The PDK used here is IHP SG13G2 with a modified .lib file: the timing, capacitance and power values were changed, while the .lef, .gds and wire RC files are unchanged. All results below are for the modified .lib, and differ from what the original PDK gives.

**src/rtl/mem_responder_if.sv**
```systemverilog
// Request/response bundle between the memory controller and mem_responder.
interface mem_responder_if #(
    parameter int unsigned DATA_W = 8,
    parameter int unsigned ADDR_W = 5
);
    logic [ADDR_W-1:0] address;
    logic [DATA_W-1:0] writeData;
    logic              memoryReadEn;
    logic              memoryWriteEn;
    logic [DATA_W-1:0] readData;
    logic              memReady;
    logic              memBusy;
    logic              protocolErr;

    modport master (
        output address, writeData, memoryReadEn, memoryWriteEn,
        input  readData, memReady, memBusy, protocolErr
    );

    modport slave (
        input  address, writeData, memoryReadEn, memoryWriteEn,
        output readData, memReady, memBusy, protocolErr
    );
endinterface

```
**src/rtl/mem_responder.sv**
```systemverilog
// Fixed-latency word memory with a one-cycle completion pulse.
// Accepts a single read or write from IDLE and ignores the enables while BUSY.
module mem_responder #(
    parameter int unsigned DATA_W  = 8,
    parameter int unsigned ADDR_W  = 5,
    parameter int unsigned LATENCY = 2
) (
    input  logic            clk,
    input  logic            rst,
    mem_responder_if.slave  bus
);
    localparam int unsigned DEPTH    = 1 << ADDR_W;
    localparam logic [3:0]  CNT_LOAD = 4'(LATENCY - 1);

    typedef enum logic {IDLE, BUSY} state_e;

    state_e            state_q, state_d;
    logic [3:0]        cnt_q, cnt_d;
    logic [ADDR_W-1:0] addr_q, addr_d;
    logic [DATA_W-1:0] wdata_q, wdata_d;
    logic [DATA_W-1:0] rdata_q, rdata_d;
    logic              wr_q, wr_d;
    logic              ready_q, ready_d;
    logic              perr_q, perr_d;
    logic              mem_we;
    logic [DATA_W-1:0] mem_q [DEPTH];

    always_comb begin
        state_d = state_q;
        cnt_d   = cnt_q;
        addr_d  = addr_q;
        wdata_d = wdata_q;
        rdata_d = rdata_q;
        wr_d    = wr_q;
        ready_d = 1'b0;
        perr_d  = 1'b0;
        mem_we  = 1'b0;
        case (state_q)
            IDLE: begin
                if (bus.memoryReadEn && bus.memoryWriteEn) begin
                    perr_d = 1'b1;
                end else if (bus.memoryReadEn || bus.memoryWriteEn) begin
                    state_d = BUSY;
                    cnt_d   = CNT_LOAD;
                    addr_d  = bus.address;
                    wdata_d = bus.writeData;
                    wr_d    = bus.memoryWriteEn;
                end
            end
            BUSY: begin
                if (cnt_q != '0) begin
                    cnt_d = cnt_q - 4'd1;
                end else begin
                    state_d = IDLE;
                    ready_d = 1'b1;
                    if (wr_q) begin
                        mem_we = 1'b1;
                    end else begin
                        rdata_d = mem_q[addr_q];
                    end
                end
            end
            default: state_d = IDLE;
        endcase
    end

    always_ff @(posedge clk or negedge rst) begin
        if (!rst) begin
            state_q <= IDLE;
            cnt_q   <= '0;
            addr_q  <= '0;
            wdata_q <= '0;
            rdata_q <= '0;
            wr_q    <= 1'b0;
            ready_q <= 1'b0;
            perr_q  <= 1'b0;
        end else begin
            state_q <= state_d;
            cnt_q   <= cnt_d;
            addr_q  <= addr_d;
            wdata_q <= wdata_d;
            rdata_q <= rdata_d;
            wr_q    <= wr_d;
            ready_q <= ready_d;
            perr_q  <= perr_d;
        end
    end

    // Storage is cleared by reset, so an aborted write can never leave stale data.
    always_ff @(posedge clk or negedge rst) begin
        if (!rst) begin
            for (int unsigned i = 0; i < DEPTH; i++) begin
                mem_q[i] <= '0;
            end
        end else if (mem_we) begin
            mem_q[addr_q] <= wdata_q;
        end
    end

    assign bus.readData    = rdata_q;
    assign bus.memReady    = ready_q;
    assign bus.memBusy     = (state_q == BUSY);
    assign bus.protocolErr = perr_q;
endmodule

```
**src/flat_wrapper.sv**
```systemverilog
// flat-port wrapper written by rule: the top's interface ports become plain ports
module mem_responder_flat 
#(
    parameter int unsigned DATA_W  = 8,
    parameter int unsigned ADDR_W  = 5,
    parameter int unsigned LATENCY = 2
)
  (clk, rst, bus_address, bus_writeData, bus_memoryReadEn, bus_memoryWriteEn, bus_readData, bus_memReady, bus_memBusy, bus_protocolErr);
  mem_responder_if #(.DATA_W(DATA_W), .ADDR_W(ADDR_W)) bus_i ();
  input  logic clk;
  input  logic rst;
  input wire logic [$bits(bus_i.address)-1:0] bus_address;
  input wire logic [$bits(bus_i.writeData)-1:0] bus_writeData;
  input wire logic [$bits(bus_i.memoryReadEn)-1:0] bus_memoryReadEn;
  input wire logic [$bits(bus_i.memoryWriteEn)-1:0] bus_memoryWriteEn;
  output wire logic [$bits(bus_i.readData)-1:0] bus_readData;
  output wire logic [$bits(bus_i.memReady)-1:0] bus_memReady;
  output wire logic [$bits(bus_i.memBusy)-1:0] bus_memBusy;
  output wire logic [$bits(bus_i.protocolErr)-1:0] bus_protocolErr;
  assign bus_i.address = bus_address;
  assign bus_i.writeData = bus_writeData;
  assign bus_i.memoryReadEn = bus_memoryReadEn;
  assign bus_i.memoryWriteEn = bus_memoryWriteEn;
  assign bus_readData = bus_i.readData;
  assign bus_memReady = bus_i.memReady;
  assign bus_memBusy = bus_i.memBusy;
  assign bus_protocolErr = bus_i.protocolErr;
  mem_responder #(.DATA_W(DATA_W), .ADDR_W(ADDR_W), .LATENCY(LATENCY)) u_core (.clk(clk), .rst(rst), .bus(bus_i));
endmodule
```
**config.mk**
```make
export PLATFORM = ihp-sg13g2
export DESIGN_NAME = mem_responder_flat
export DESIGN_NICKNAME = d
export VERILOG_FILES = /design/src/rtl/mem_responder_if.sv /design/src/rtl/mem_responder.sv /design/src/flat_wrapper.sv
export SDC_FILE = /design/constraint.sdc
export NUM_CORES = 1
export LEC_CHECK = 0
export ABC_AREA = 1
export BUFFER_PORTS_ARGS = -buffer_cell sg13g2_buf_2
export CAP_MARGIN = 20
export CORE_MARGIN = 18
export CORE_UTILIZATION = 50
export DETAILED_ROUTE_END_ITERATION = 8
export LIB_FILES = /design/modified/sg13g2_stdcell_typ_1p20V_25C.lib
export PLACE_DENSITY = 0.69
export REMOVE_ABC_BUFFERS = 1
export SYNTH_ARGS = -nofsm -noshare
export SYNTH_HDL_FRONTEND = slang
export SYNTH_SLANG_ARGS = --single-unit
```
**constraint.sdc**
```tcl
create_clock -name clk -period 1.53 [get_ports clk]
set_input_delay 0.0765 -clock clk [delete_from_list [all_inputs] [get_ports clk]]
set_output_delay 0.0765 -clock clk [all_outputs]
set_load 0.05 [all_outputs]
```
**ihp-sg13g2_excerpts/config.mk**
```make
# Some lines of ihp-sg13g2/config.mk
# The design's config.mk overrides what is set with ?=.
export DONT_USE_CELLS += \
sg13g2_lgcp_1 \
sg13g2_sighold \
sg13g2_slgcp_1 \
sg13g2_dfrbp_2
export IO_PLACER_V ?= Metal2
export IO_PLACER_H ?= Metal3
export MIN_ROUTING_LAYER    ?= Metal2
export MAX_ROUTING_LAYER    ?= Metal5
```
**ihp-sg13g2_excerpts/tech.lef**
```lef
# Some lines of ihp-sg13g2/lef/sg13g2_tech.lef
LAYER Metal1
  TYPE ROUTING ;
  DIRECTION HORIZONTAL ;
  PITCH 0.42 ;
  WIDTH 0.16 ;
END Metal1
LAYER Metal2
  TYPE ROUTING ;
  DIRECTION VERTICAL ;
  PITCH 0.48 ;
  WIDTH 0.20 ;
END Metal2
LAYER Metal3
  TYPE ROUTING ;
  DIRECTION HORIZONTAL ;
  PITCH 0.42 ;
  WIDTH 0.20 ;
END Metal3
LAYER Metal4
  TYPE ROUTING ;
  DIRECTION VERTICAL ;
  PITCH 0.48 ;
  WIDTH 0.20 ;
END Metal4
LAYER Metal5
  TYPE ROUTING ;
  DIRECTION HORIZONTAL ;
  PITCH 0.42 ;
  WIDTH 0.20 ;
END Metal5
# Some lines of ihp-sg13g2/lef/sg13g2_stdcell.lef
SITE CoreSite
  CLASS CORE ;
  SIZE 0.48 BY 3.78 ;
END CoreSite
```
**ihp-sg13g2_excerpts/setRC.tcl**
```tcl
# Some lines of ihp-sg13g2/setRC.tcl
# Resistance in kohm and capacitance in pF, per um of wire. Final timing uses extracted values instead.
set_layer_rc -layer Metal2 -resistance 2.53519E-03 -capacitance 1.69121E-04
set_layer_rc -layer Metal3 -resistance 1.54329E-03 -capacitance 1.82832E-04
set_layer_rc -layer Metal4 -resistance 6.31424E-04 -capacitance 1.66454E-04
set_layer_rc -layer Metal5 -resistance 6.84051E-04 -capacitance 8.57431E-05
set_wire_rc -signal -resistance 2.07259E-03 -capacitance 1.73072E-04
set_wire_rc -clock -resistance 2.48603E-03 -capacitance 1.44812E-04
```
**ihp-sg13g2_excerpts/modified/cells.lib**
```liberty
/* modified .lib (not the original values) */
/* Excerpt of the modified library that the flow read. It holds, for a selection of cell families,
   the type with the most total area after synthesis of run 1. Some cells of the worst setup path
   after layout of run 1 are included. Delay tables are given for some arcs of that path, cut to the
   rows and columns near its slews and loads. Further tables are examples, with their first few
   index points only. Everything else is left out. */
/* /design/modified/sg13g2_stdcell_typ_1p20V_25C.lib (modified) */
library (sg13g2_stdcell_typ_1p20V_25C) {
  delay_model : table_lookup;
  capacitive_load_unit (1,pf);
  leakage_power_unit : "1pW";
  time_unit : "1ns";
  voltage_unit : "1V";
  input_threshold_pct_fall : 50;
  input_threshold_pct_rise : 50;
  nom_voltage : 1.2;
  output_threshold_pct_fall : 50;
  output_threshold_pct_rise : 50;
  slew_lower_threshold_pct_fall : 20;
  slew_lower_threshold_pct_rise : 20;
  slew_upper_threshold_pct_fall : 80;
  slew_upper_threshold_pct_rise : 80;
  power_lut_template (POWER_7x7ds1) {
    variable_1 : input_transition_time;
    variable_2 : total_output_net_capacitance;
  }
  lu_table_template (TIMING_DELAY_7x7ds1) {
    variable_1 : input_net_transition;
    variable_2 : total_output_net_capacitance;
  }
  power_lut_template (passive_POWER_7x1ds1) {
    variable_1 : input_transition_time;
  }
  cell (sg13g2_a21oi_1) {
    area : 9.072;
    cell_leakage_power : 77.8444;
    pin (Y) {
      direction : "output";
      function : "!((A1*A2)+B1)";
      timing () {
        related_pin : "A1";
        timing_sense : negative_unate;
        timing_type : combinational;
        cell_rise (TIMING_DELAY_7x7ds1) {
          index_1 ("0.0186, 0.0966");
          index_2 ("0.001, 0.0234");
          values ( \
            "0.0431574, 0.164407", \
            "0.066836, 0.194269" \
          );
        }
      }
    }
    pin (A1) {
      direction : "input";
      capacitance : 0.00262211;
    }
    pin (A2) {
      direction : "input";
      capacitance : 0.00265306;
    }
    pin (B1) {
      direction : "input";
      capacitance : 0.00250411;
    }
  }
  cell (sg13g2_and2_1) {
    area : 9.072;
    cell_leakage_power : 104.584;
    pin (X) {
      direction : "output";
      function : "(A*B)";
      timing () {
        related_pin : "A";
        timing_sense : positive_unate;
        timing_type : combinational;
        cell_fall (TIMING_DELAY_7x7ds1) {
          index_1 ("0.0186, 0.0966");
          index_2 ("0.001, 0.0234");
          values ( \
            "0.0310093, 0.0617639", \
            "0.0494656, 0.080987" \
          );
        }
      }
    }
    pin (A) {
      direction : "input";
      capacitance : 0.00251713;
    }
    pin (B) {
      direction : "input";
      capacitance : 0.00251076;
    }
  }
  cell (sg13g2_buf_1) {
    area : 7.2576;
    pin (X) {
      direction : "output";
      function : "A";
      timing () {
        related_pin : "A";
        timing_sense : positive_unate;
        timing_type : combinational;
        cell_rise (TIMING_DELAY_7x7ds1) {
          index_1 ("0.0186, 0.0966");
          index_2 ("0.039, 0.0648");
          values ( \
            "0.114402, 0.16619", \
            "0.13887, 0.190577" \
          );
        }
      }
    }
    pin (A) {
      direction : "input";
      capacitance : 0.00221812;
    }
  }
  cell (sg13g2_buf_8) {
    area : 23.5872;
    cell_leakage_power : 505.664;
    pin (X) {
      direction : "output";
      function : "A";
    }
    pin (A) {
      direction : "input";
      capacitance : 0.00839446;
    }
  }
  cell (sg13g2_dfrbpq_1) {
    area : 48.9888;
    cell_leakage_power : 469.675;
    pin (Q) {
      direction : "output";
      function : "IQ";
      timing () {
        related_pin : "CLK";
        timing_sense : non_unate;
        timing_type : rising_edge;
        cell_fall (TIMING_DELAY_7x7ds1) {
          index_1 ("0.0186, 0.0966, 0.174");
          index_2 ("0.0234, 0.039, 0.0648");
          values ( \
            "0.110833, 0.129177, 0.159455", \
            "0.130832, 0.14925, 0.179512", \
            "0.144217, 0.162614, 0.192866" \
          );
        }
      }
    }
    pin (CLK) {
      direction : "input";
      capacitance : 0.00224344;
      internal_power () {
        rise_power (passive_POWER_7x1ds1) {
          index_1 ("0.0186, 0.0966");
          values ( \
            "0.0110468, 0.0106605" \
          );
        }
      }
    }
    pin (D) {
      direction : "input";
      capacitance : 0.00114989;
    }
    pin (RESET_B) {
      direction : "input";
      capacitance : 0.00412019;
    }
    ff (IQ,IQN) {
      clear : "RESET_B'";
      clocked_on : "CLK";
      next_state : "D";
    }
  }
  cell (sg13g2_inv_1) {
    area : 5.4432;
    cell_leakage_power : 45.9923;
    pin (Y) {
      direction : "output";
      function : "!(A)";
      timing () {
        related_pin : "A";
        timing_sense : negative_unate;
        timing_type : combinational;
        cell_rise (TIMING_DELAY_7x7ds1) {
          index_1 ("0.0186, 0.0966, 0.174");
          index_2 ("0.001, 0.0234");
          values ( \
            "0.01748, 0.0721624", \
            "0.0338584, 0.108272", \
            "0.0420404, 0.136876" \
          );
        }
      }
    }
    pin (A) {
      direction : "input";
      capacitance : 0.0025807;
    }
  }
  cell (sg13g2_mux2_1) {
    area : 18.144;
    cell_leakage_power : 221.705;
    pin (X) {
      direction : "output";
      function : "(!S*A0)+(S*A1)";
      timing () {
        related_pin : "A0";
        timing_sense : positive_unate;
        timing_type : combinational;
        cell_rise (TIMING_DELAY_7x7ds1) {
          index_1 ("0.0186, 0.0966, 0.174");
          index_2 ("0.001, 0.0234");
          values ( \
            "0.0754296, 0.142855", \
            "0.109336, 0.177079", \
            "0.13241, 0.201005" \
          );
        }
      }
    }
    pin (A0) {
      direction : "input";
      capacitance : 0.00283616;
    }
    pin (A1) {
      direction : "input";
      capacitance : 0.0029423;
    }
    pin (S) {
      direction : "input";
      capacitance : 0.00515132;
    }
  }
  cell (sg13g2_nand2_1) {
    area : 7.2576;
    cell_leakage_power : 103.182;
    pin (Y) {
      direction : "output";
      function : "!(A*B)";
      timing () {
        related_pin : "B";
        timing_sense : negative_unate;
        timing_type : combinational;
        cell_rise (TIMING_DELAY_7x7ds1) {
          index_1 ("0.0186, 0.0966");
          index_2 ("0.001, 0.0234, 0.039");
          values ( \
            "0.0230368, 0.0785062, 0.116176", \
            "0.0454458, 0.116122, 0.154871" \
          );
        }
      }
      internal_power () {
        related_pin : "B";
        rise_power (POWER_7x7ds1) {
          index_1 ("0.0186, 0.0966");
          index_2 ("0.001, 0.0234, 0.039");
          values ( \
            "0.00138107, 0.00148553, 0.00146805", \
            "0.00127306, 0.00138915, 0.00139283" \
          );
        }
      }
    }
    pin (A) {
      direction : "input";
      capacitance : 0.00242418;
    }
    pin (B) {
      direction : "input";
      capacitance : 0.00250162;
    }
  }
  cell (sg13g2_nor3_2) {
    area : 16.3296;
    cell_leakage_power : 157.853;
    pin (Y) {
      direction : "output";
      function : "!(A+B+C)";
      timing () {
        related_pin : "A";
        timing_sense : negative_unate;
        timing_type : combinational;
        cell_rise (TIMING_DELAY_7x7ds1) {
          index_1 ("0.0186, 0.0966");
          index_2 ("0.001, 0.0468");
          values ( \
            "0.0628384, 0.247062", \
            "0.0854014, 0.271684" \
          );
        }
      }
    }
    pin (A) {
      direction : "input";
      capacitance : 0.00449256;
    }
    pin (B) {
      direction : "input";
      capacitance : 0.0044864;
    }
    pin (C) {
      direction : "input";
      capacitance : 0.00434604;
    }
  }
  cell (sg13g2_o21ai_1) {
    area : 9.072;
    cell_leakage_power : 107.644;
    pin (Y) {
      direction : "output";
      function : "!((A1+A2)*B1)";
      timing () {
        related_pin : "A2";
        timing_sense : negative_unate;
        timing_type : combinational;
        cell_rise (TIMING_DELAY_7x7ds1) {
          index_1 ("0.0186, 0.0966");
          index_2 ("0.001, 0.0234");
          values ( \
            "0.0321661, 0.119", \
            "0.0483436, 0.138596" \
          );
        }
      }
      internal_power () {
        related_pin : "B1";
        rise_power (POWER_7x7ds1) {
          index_1 ("0.0186, 0.0966, 0.174");
          index_2 ("0.001, 0.0234");
          values ( \
            "0.00134639, 0.00175468", \
            "0.00122446, 0.00156704", \
            "0.00134234, 0.00145203" \
          );
        }
      }
    }
    pin (A1) {
      direction : "input";
      capacitance : 0.00310183;
    }
    pin (A2) {
      direction : "input";
      capacitance : 0.00307335;
    }
    pin (B1) {
      direction : "input";
      capacitance : 0.00295286;
    }
  }
}
```
Results with the modified .lib:
* Use of the excerpt's cells after synthesis of run 1
** Cells by type
- dfrbpq_1 :: number 285, total area 13961.8 sq um
- o21ai_1 :: number 472, total area 4282.0 sq um
- nand2_1 :: number 259, total area 1879.7 sq um
- buf_8 :: number 36, total area 849.1 sq um
- inv_1 :: number 149, total area 811.0 sq um
- buf_1 :: number 64, total area 464.5 sq um
- and2_1 :: number 33, total area 299.4 sq um
- nor3_2 :: number 8, total area 130.6 sq um
- a21oi_1 :: number 3, total area 27.2 sq um
- mux2_1 :: number 1, total area 18.1 sq um
- types not in the excerpt (8) :: number 242, total area 2376.9 sq um
- total :: number 1552, total area 25100.4 sq um

* Cell delays on the worst setup path of the routed design of run 1
With extracted wires. A load is pins plus wire; the timer also models wire resistance, so a delay can differ from the table's value at that load.
** Start of the path
- Path type :: register to register
- Launch clock arrival :: 0.2041 ns
** Arc by arc
- dfrbpq_1 :: timing arc CLK->Q, edge in and out rise->fall, input wire delay 0.0000 ns, input transition 0.0168 ns, fanout 6, load 0.0271 pF, cell delay 0.1144 ns, arrival at the output 0.3185 ns
- inv_1 :: timing arc A->Y, edge in and out fall->rise, input wire delay 0.0005 ns, input transition 0.0472 ns, fanout 2, load 0.0060 pF, cell delay 0.0374 ns, arrival at the output 0.3564 ns
- buf_1 :: timing arc A->X, edge in and out rise->rise, input wire delay 0.0000 ns, input transition 0.0312 ns, fanout 8, load 0.0548 pF, cell delay 0.1489 ns, arrival at the output 0.5053 ns
- nand2_1 :: timing arc A->Y, edge in and out rise->fall, input wire delay 0.0009 ns, input transition 0.1639 ns, fanout 7, load 0.0505 pF, cell delay 0.2716 ns, arrival at the output 0.7778 ns
- buf_2 :: timing arc A->X, edge in and out fall->fall, input wire delay 0.0004 ns, input transition 0.2586 ns, fanout 8, load 0.0514 pF, cell delay 0.1515 ns, arrival at the output 0.9296 ns
- buf_1 :: timing arc A->X, edge in and out fall->fall, input wire delay 0.0020 ns, input transition 0.0658 ns, fanout 8, load 0.0415 pF, cell delay 0.1209 ns, arrival at the output 1.0526 ns
- buf_1 :: timing arc A->X, edge in and out fall->fall, input wire delay 0.0005 ns, input transition 0.0962 ns, fanout 4, load 0.0152 pF, cell delay 0.0871 ns, arrival at the output 1.1402 ns
- o21ai_1 :: timing arc A2->Y, edge in and out fall->rise, input wire delay 0.0002 ns, input transition 0.0407 ns, fanout 1, load 0.0084 pF, cell delay 0.0657 ns, arrival at the output 1.2061 ns
- o21ai_1 :: timing arc A1->Y, edge in and out rise->fall, input wire delay 0.0001 ns, input transition 0.0639 ns, fanout 1, load 0.0124 pF, cell delay 0.0618 ns, arrival at the output 1.2680 ns
- and2_1 :: timing arc A->X, edge in and out fall->fall, input wire delay 0.0004 ns, input transition 0.0512 ns, fanout 1, load 0.0033 pF, cell delay 0.0419 ns, arrival at the output 1.3102 ns
- nand2_1 :: timing arc B->Y, edge in and out fall->rise, input wire delay 0.0000 ns, input transition 0.0121 ns, fanout 1, load 0.0039 pF, cell delay 0.0281 ns, arrival at the output 1.3384 ns
- o21ai_1 :: timing arc A1->Y, edge in and out rise->fall, input wire delay 0.0000 ns, input transition 0.0235 ns, fanout 1, load 0.0031 pF, cell delay 0.0313 ns, arrival at the output 1.3697 ns
- nand2_1 :: timing arc A->Y, edge in and out fall->rise, input wire delay 0.0000 ns, input transition 0.0265 ns, fanout 1, load 0.0016 pF, cell delay 0.0233 ns, arrival at the output 1.3929 ns
** At the end point
- Arrival time :: 1.3929 ns
- Required time :: 1.6730 ns
- Slack :: 0.2800 ns

Results with the modified .lib:
==> results.cfg, run 1 <==
[run_status]
status = completed

[synth]
yosys_warnings = 1
syn_area_per_cell_um2 = 16.2
syn-cell-area_um2 = 25100
synth_seq_area_share = 0.556
synthCells = 1552
synth_cell_types = 18
synth-seq-cells = 285

[placement]
placedCellCount = 1689
place_area_um2 = 25600
portBuffers = 27
dpl.hpwl_um = 37800
place.gp.congestion = 0.468

[clock_tree]
cts.root.buffer_cell = buf_8
path_clk_slew_ps = 20
cts_setup_buffers = 0
clock_latency_ps = 210
cts.sinks = 285
cts_max_level = 3
cts_resized = 0
cts-buffers-inserted = 45
cts_buffer_depth = 3
tritoncts = done

[route]
drc = 0
wl_metal2_um = 26300
routed_wl_um = 51100
metal3WireLength_um = 23000
wl_per_cell_um = 29.1
drtAntennaViolNets = 0
highest_layer = Metal5
via_per_inst = 6.50
dr_wl_metal4_um = 1820
dr.pass1.iters = 4
drt_iter0_markers = 656
vias = 11395

[worst_setup_path]
setup.worst_path.start_class = flip-flop
crit_chain = inv_1, buf_1, nand2_1, buf_2, buf_1, buf_1, o21ai_1, o21ai_1, and2_1, nand2_1, o21ai_1, nand2_1
endpoint_kind = flip-flop
worstPathArrival_ps = 1390
critical_path_class = reg -> reg
required_ps = 1670
crit_fanout = 8
cp_slowest_cell = nand2_1
slowest_delay_ps = 270

[timing]
fin_crit_sh = 0.817
setup_violations = 0
drv_fanout = 0
setup_tns_ps = 0
worst_pin_slew_ps = 379
skew_ps = 4.62
relSlewSlack = 0.849
slew_viol_final = 0
rsz0062_at_grt = no
fin_crit_ps = 1250
fmax_mhz = 800
report.final.hold_viol_count = 0
worst_hold_slack_ps = 35.1

[global_route]
grt_max_degree = 9
grt_pass1_wl_um = 78900
grt-ovfl-total = 0
grt_usage = 0.0978
grt_pass1_vias = 11233
antenna_found_initial = 0

[power_and_ir_drop]
powerDensity_nw_per_um2 = 883
ir_drop_v = 0.0232
power_leakage_nw = 1220
power_mw = 24.6

[floorplan]
io_pins = 28
start_util = 0.503
coreArea_um2 = 49900
dieHeight_um = 260
chipWidth_um = 260
die_area_um2 = 67600
rows = 59
nWellTaps = 0

[cells_and_area]
layout_common_cells = o21ai_1, dfrbpq_1, nand2_1
n_antenna_cell = 0
final_common_cell = o21ai_1
area_delta_synth_final_pct = 11.0
num-nets-final = 1768
nFillCells = 2673
fin_cells = 1754
postLayoutCellArea_um2 = 27900
drive_above_1_share = 0.111

[min_path]
hold_path.class = in -> async

[job]
drv_cap = 0
-- report_power, final --
group / total, mW / internal (mW) / switching [mW]
combinational: 4.83 / 1.24 / 3.60
sequential: 13.7 / 13.0 / 0.694
clock: 6.06 / 4.02 / 2.04
total: 24.6 / 18.3 / 6.33
-- stage by stage --
stage / worst slack (ps) / util
2_1_floorplan: -732 / -
3_3_place_gp: 300 / 0.512
3_5_place_dp: 295 / 0.512
4_1_cts: 283 / 0.558
5_1_grt: 173 / 0.558
6_report: 280 / 0.558
-- worst max-delay path: cells and delay by family, from the launching register on --
family	cells	cell delay, ps
AOI/OAI and AO/OA	3	160
buffers and inverters	5	550
DFF	1	110
and+or+nand+nor	4	360
-- cells by family (layout without fill, tap and decap cells) --
| group | Yosys count | count (layout) | share of synthesized area |
|---|---|---|---|
| flops | 285 | 285 | 0.556 |
| compound gates | 476 | 476 | 0.172 |
| mux | 1 | 1 | 0.000723 |
| buf+inv | 266 | 468 | 0.0908 |
| simple gates | 524 | 524 | 0.180 |
-- repair_timing --
item,in CTS,in global routing
hold buffers,15,0
hold endpoints to repair,14,0
endpoints found under the setup margin,0,0
-- flip-flops by register name (all words and copies together) (netlist names) --
name                    count
u_core.wr_q                 1
u_core.cnt_q                4
u_core.wdata_q              8
u_core.addr_q               5
u_core.bus.readData         8
u_core.bus.memBusy          1
u_core.mem_q              256
u_core.bus.protocolErr      1
u_core.bus.memReady         1
-- cell usage after synthesis (all sizes together) --
cell | number | share of area
dfrbpq | 285 | 0.56
nand2b | 1 | 0.00036
o21ai | 472 | 0.17
nor3 | 10 | 0.0059
a21oi | 3 | 0.0011
a21o | 1 | 0.00051
buf | 117 | 0.058
nand3 | 113 | 0.041
and2 | 33 | 0.012
nand2 | 356 | 0.12
inv | 149 | 0.032
mux2 | 1 | 0.00072
nor2 | 11 | 0.0040
-- final timing paths --
kind | start | endpoint | slack, ps | depth (start not counted)
worst min-delay path | rst | u_core.mem_q[224] | 40 | 1
worst min register to register | u_core.mem_q[206] | u_core.mem_q[206] | 150 | 2
min in group clk | bus_memoryWriteEn | u_core.wr_q | 40 | 2
worst max-delay path | u_core.addr_q[1] | u_core.bus.readData[0] | 280 | 12
max in group asynchronous | rst | u_core.mem_q[95] | 910 | 5
worst max register to register | u_core.addr_q[1] | u_core.bus.readData[0] | 280 | 12
-- routing by layer --
metal,global-route usage,vias up
Metal5,0,-
Metal2,0.243,5357
Metal4,0,2
Metal3,0.157,306
Metal1,-,5730
-- layout make-up --
type	count	area [um^2]	share of cell area
Timing Repair Buffer	269	2170	0.0779
Inverter	149	811	0.0291
Multi-Input combinational cell	1001	8860	0.318
Clock buffer	50	2050	0.0736
Sequential cell	285	14000	0.501
Note: power is estimated with default switching activity, not from simulation.
==> inputs of run 2 (changes only) <==
--- a/config.mk
+++ b/config.mk
@@ -12,7 +12,7 @@
 export CORE_UTILIZATION = 50
 export DETAILED_ROUTE_END_ITERATION = 8
 export LIB_FILES = /design/modified/sg13g2_stdcell_typ_1p20V_25C.lib
-export PLACE_DENSITY = 0.69
+export PLACE_DENSITY = 0.71
 export REMOVE_ABC_BUFFERS = 1
 export SYNTH_ARGS = -nofsm -noshare
 export SYNTH_HDL_FRONTEND = slang
==> constraint.sdc (replaced) <==
create_clock -name clk -period 1 [get_ports clk]
set_input_delay 0.05 -clock clk [delete_from_list [all_inputs] [get_ports clk]]
set_output_delay 0.05 -clock clk [all_outputs]
set_load 0.05 [all_outputs]
Results with the modified .lib:
==> run 2 against run 1 <==
Effect of this change: die area stayed put; maximum frequency increased by 35%; power grew 57%; core utilization grew 1.4 points; global-route usage rose by 0.16 points; register-to-register slack got worse by 210 ps; cell area grew 2.5%; sequential cell count did not move; non-clock buffer count increased by 51; first-iteration DRC count down 4.9%; combinational power is 71% higher; largest cell class unchanged.
==> results.cfg, run 2 (same netlist as run 1, synthesis figures left out) <==
[placement]
dpl.hpwl_um = 38700
placedCellCount = 1734
portBuffers = 27
pre_cts_slack_ps = -17.0
place_area_um2 = 26100
place.gp.congestion = 0.483

[worst_setup_path]
r2r-end = u_core.bus.readData[5]
crit_buf_inv = 4
crit_fanout = 8
r2r_cells = 11
endpoint = u_core.bus.readData[5]
worstPathArrival_ps = 1070
crit_top_cell = o21ai_1
cp.depth = 11
endpoint_kind = flip-flop
crit_chain = inv_2, nand2_2, buf_8, buf_8, buf_2, o21ai_1, o21ai_1, and2_1, nand2_1, o21ai_1, nand2_1
critical_path.top_delay_family = buffers and inverters
r2r-start = u_core.addr_q[1]
crit_start = u_core.addr_q[1]
rrSetupSlack_ps = 70
slowest_delay_ps = 150
critical_path_class = reg -> reg
required_ps = 1140
cp_slowest_cell = dfrbpq_1
setup.worst_path.start_class = flip-flop

[cells_and_area]
nFillCells = 2616
area_delta_synth_final_pct = 13.7
final_common_cell = o21ai_1
postLayoutCellArea_um2 = 28500
n_antenna_cell = 0
drive_above_1_share = 0.142
layout_common_cells = o21ai_1, dfrbpq_1, nand2_1
regMostFlops = u_core.mem_q
num-nets-final = 1819
largest_register_ffs = 256
fin_cells = 1805
fin_util = 0.572

[global_route]
antenna_found_initial = 0
grt_usage = 0.0994
busiest_layer = Metal2
use_metal4 = 0.00273
metal3_usage = 0.160
grt_pass1_vias = 11602
grt_pass1_wl_um = 79900
grt_max_degree = 9
grt_use_metal2 = 0.244
grt-ovfl-total = 0

[route]
wl_per_cell_um = 28.9
drtAntennaViolNets = 0
via_per_inst = 6.55
drt_iter0_markers = 624
routed_wl_um = 52100
drc = 0
vias = 11816
dr.pass1.iters = 5

[job]
drv_cap = 0

[floorplan]
start_util = 0.503
coreArea_um2 = 49900
die_area_um2 = 67600
chipWidth_um = 260
dieHeight_um = 260
io_pins = 28
nWellTaps = 0
rows = 59

[timing]
drv_fanout = 0
skew_ps = 5.52
slew_viol_final = 0
fin_crit_ps = 929
fin_crit_sh = 0.929
fin_ws_ps = 70.7
setup_violations = 0
worst_hold_slack_ps = 99.5
worst_pin_slew_ps = 310
relSlewSlack = 0.876
setup_tns_ps = 0
report.final.hold_viol_count = 0
fmax_mhz = 1080

[clock_tree]
cts-buffers-inserted = 45
clock_latency_ps = 210
cts_max_level = 3
path_clk_slew_ps = 20
cts.sinks = 285
tritoncts = done
cts.root.buffer_cell = buf_8
cts_buffer_depth = 3

[power_and_ir_drop]
swShare = 0.259
p_sw_mw = 9.96
powerDensity_nw_per_um2 = 1350
ir_drop_v = 0.0262
power.share.clock = 0.241
power_leakage_nw = 1200
power_mw = 38.5
power.share.combinational = 0.214
power_frac_seq = 0.545
p_int_mw = 28.5

[min_path]
hold_path.class = in -> async

[run_status]
status = completed
## run 2: timing repair
action / CTS / global route
hold buffers: 16 / 0
pin swaps: 1 / 3
endpoints found under the setup margin: 11 / 159
setup buffers: 2 / 3
cloned: 0 / 0
gates resized for setup: 1 / 12
endpoints found under the hold margin: 15 / 0
## run 2: worst reg2reg max path, stage by stage (launching register included)
cell and delay [ps]:
dfrbpq_1 150, inv_2 60, nand2_2 80, buf_8 90, buf_8 60, buf_2 90, o21ai_1 40, o21ai_1 110
and2_1 60, nand2_1 40, o21ai_1 50, nand2_1 40
## run 2: area by class of cell
type | instances | area (um^2) | share of cell area
Inverter | 149 | 813 | 0.0285
Sequential cell | 285 | 14000 | 0.489
Multi-Input combinational cell | 1001 | 8860 | 0.311
Clock buffer | 50 | 2050 | 0.0718
Timing Repair Buffer | 320 | 2850 | 0.100
## run 2: worst min-delay path by stage
stage / from / depth (start not counted) / end
3_3_place_gp: u_core.mem_q[69] / 2 / u_core.mem_q[69]
5_1_grt: rst / 2 / u_core.mem_q[204]
4_1_cts: rst / 2 / u_core.mem_q[204]
6_report: rst / 2 / u_core.mem_q[204]
3_5_place_dp: u_core.mem_q[117] / 2 / u_core.mem_q[117]
2_1_floorplan: rst / 0 / u_core.addr_q[0]
## run 2: power groups by stage
stage	clock [mW]	sequential (mW)	combinational, mW
floorplan	0	21.2	3.32
global placement	0	21.0	7.82
detailed placement	0	21.0	7.99
CTS	9.29	21.0	8.13
global route	9.71	21.2	9.08
finish	9.29	21.0	8.24
## run 2: per-layer routing
metal / share of wire / routed length, um / vias up
Metal5: 0.00092 / 48 / -
Metal4: 0.048 / 2480 / 7
Metal3: 0.45 / 23500 / 398
Metal2: 0.50 / 26100 / 5575
Metal1: - / - / 5836
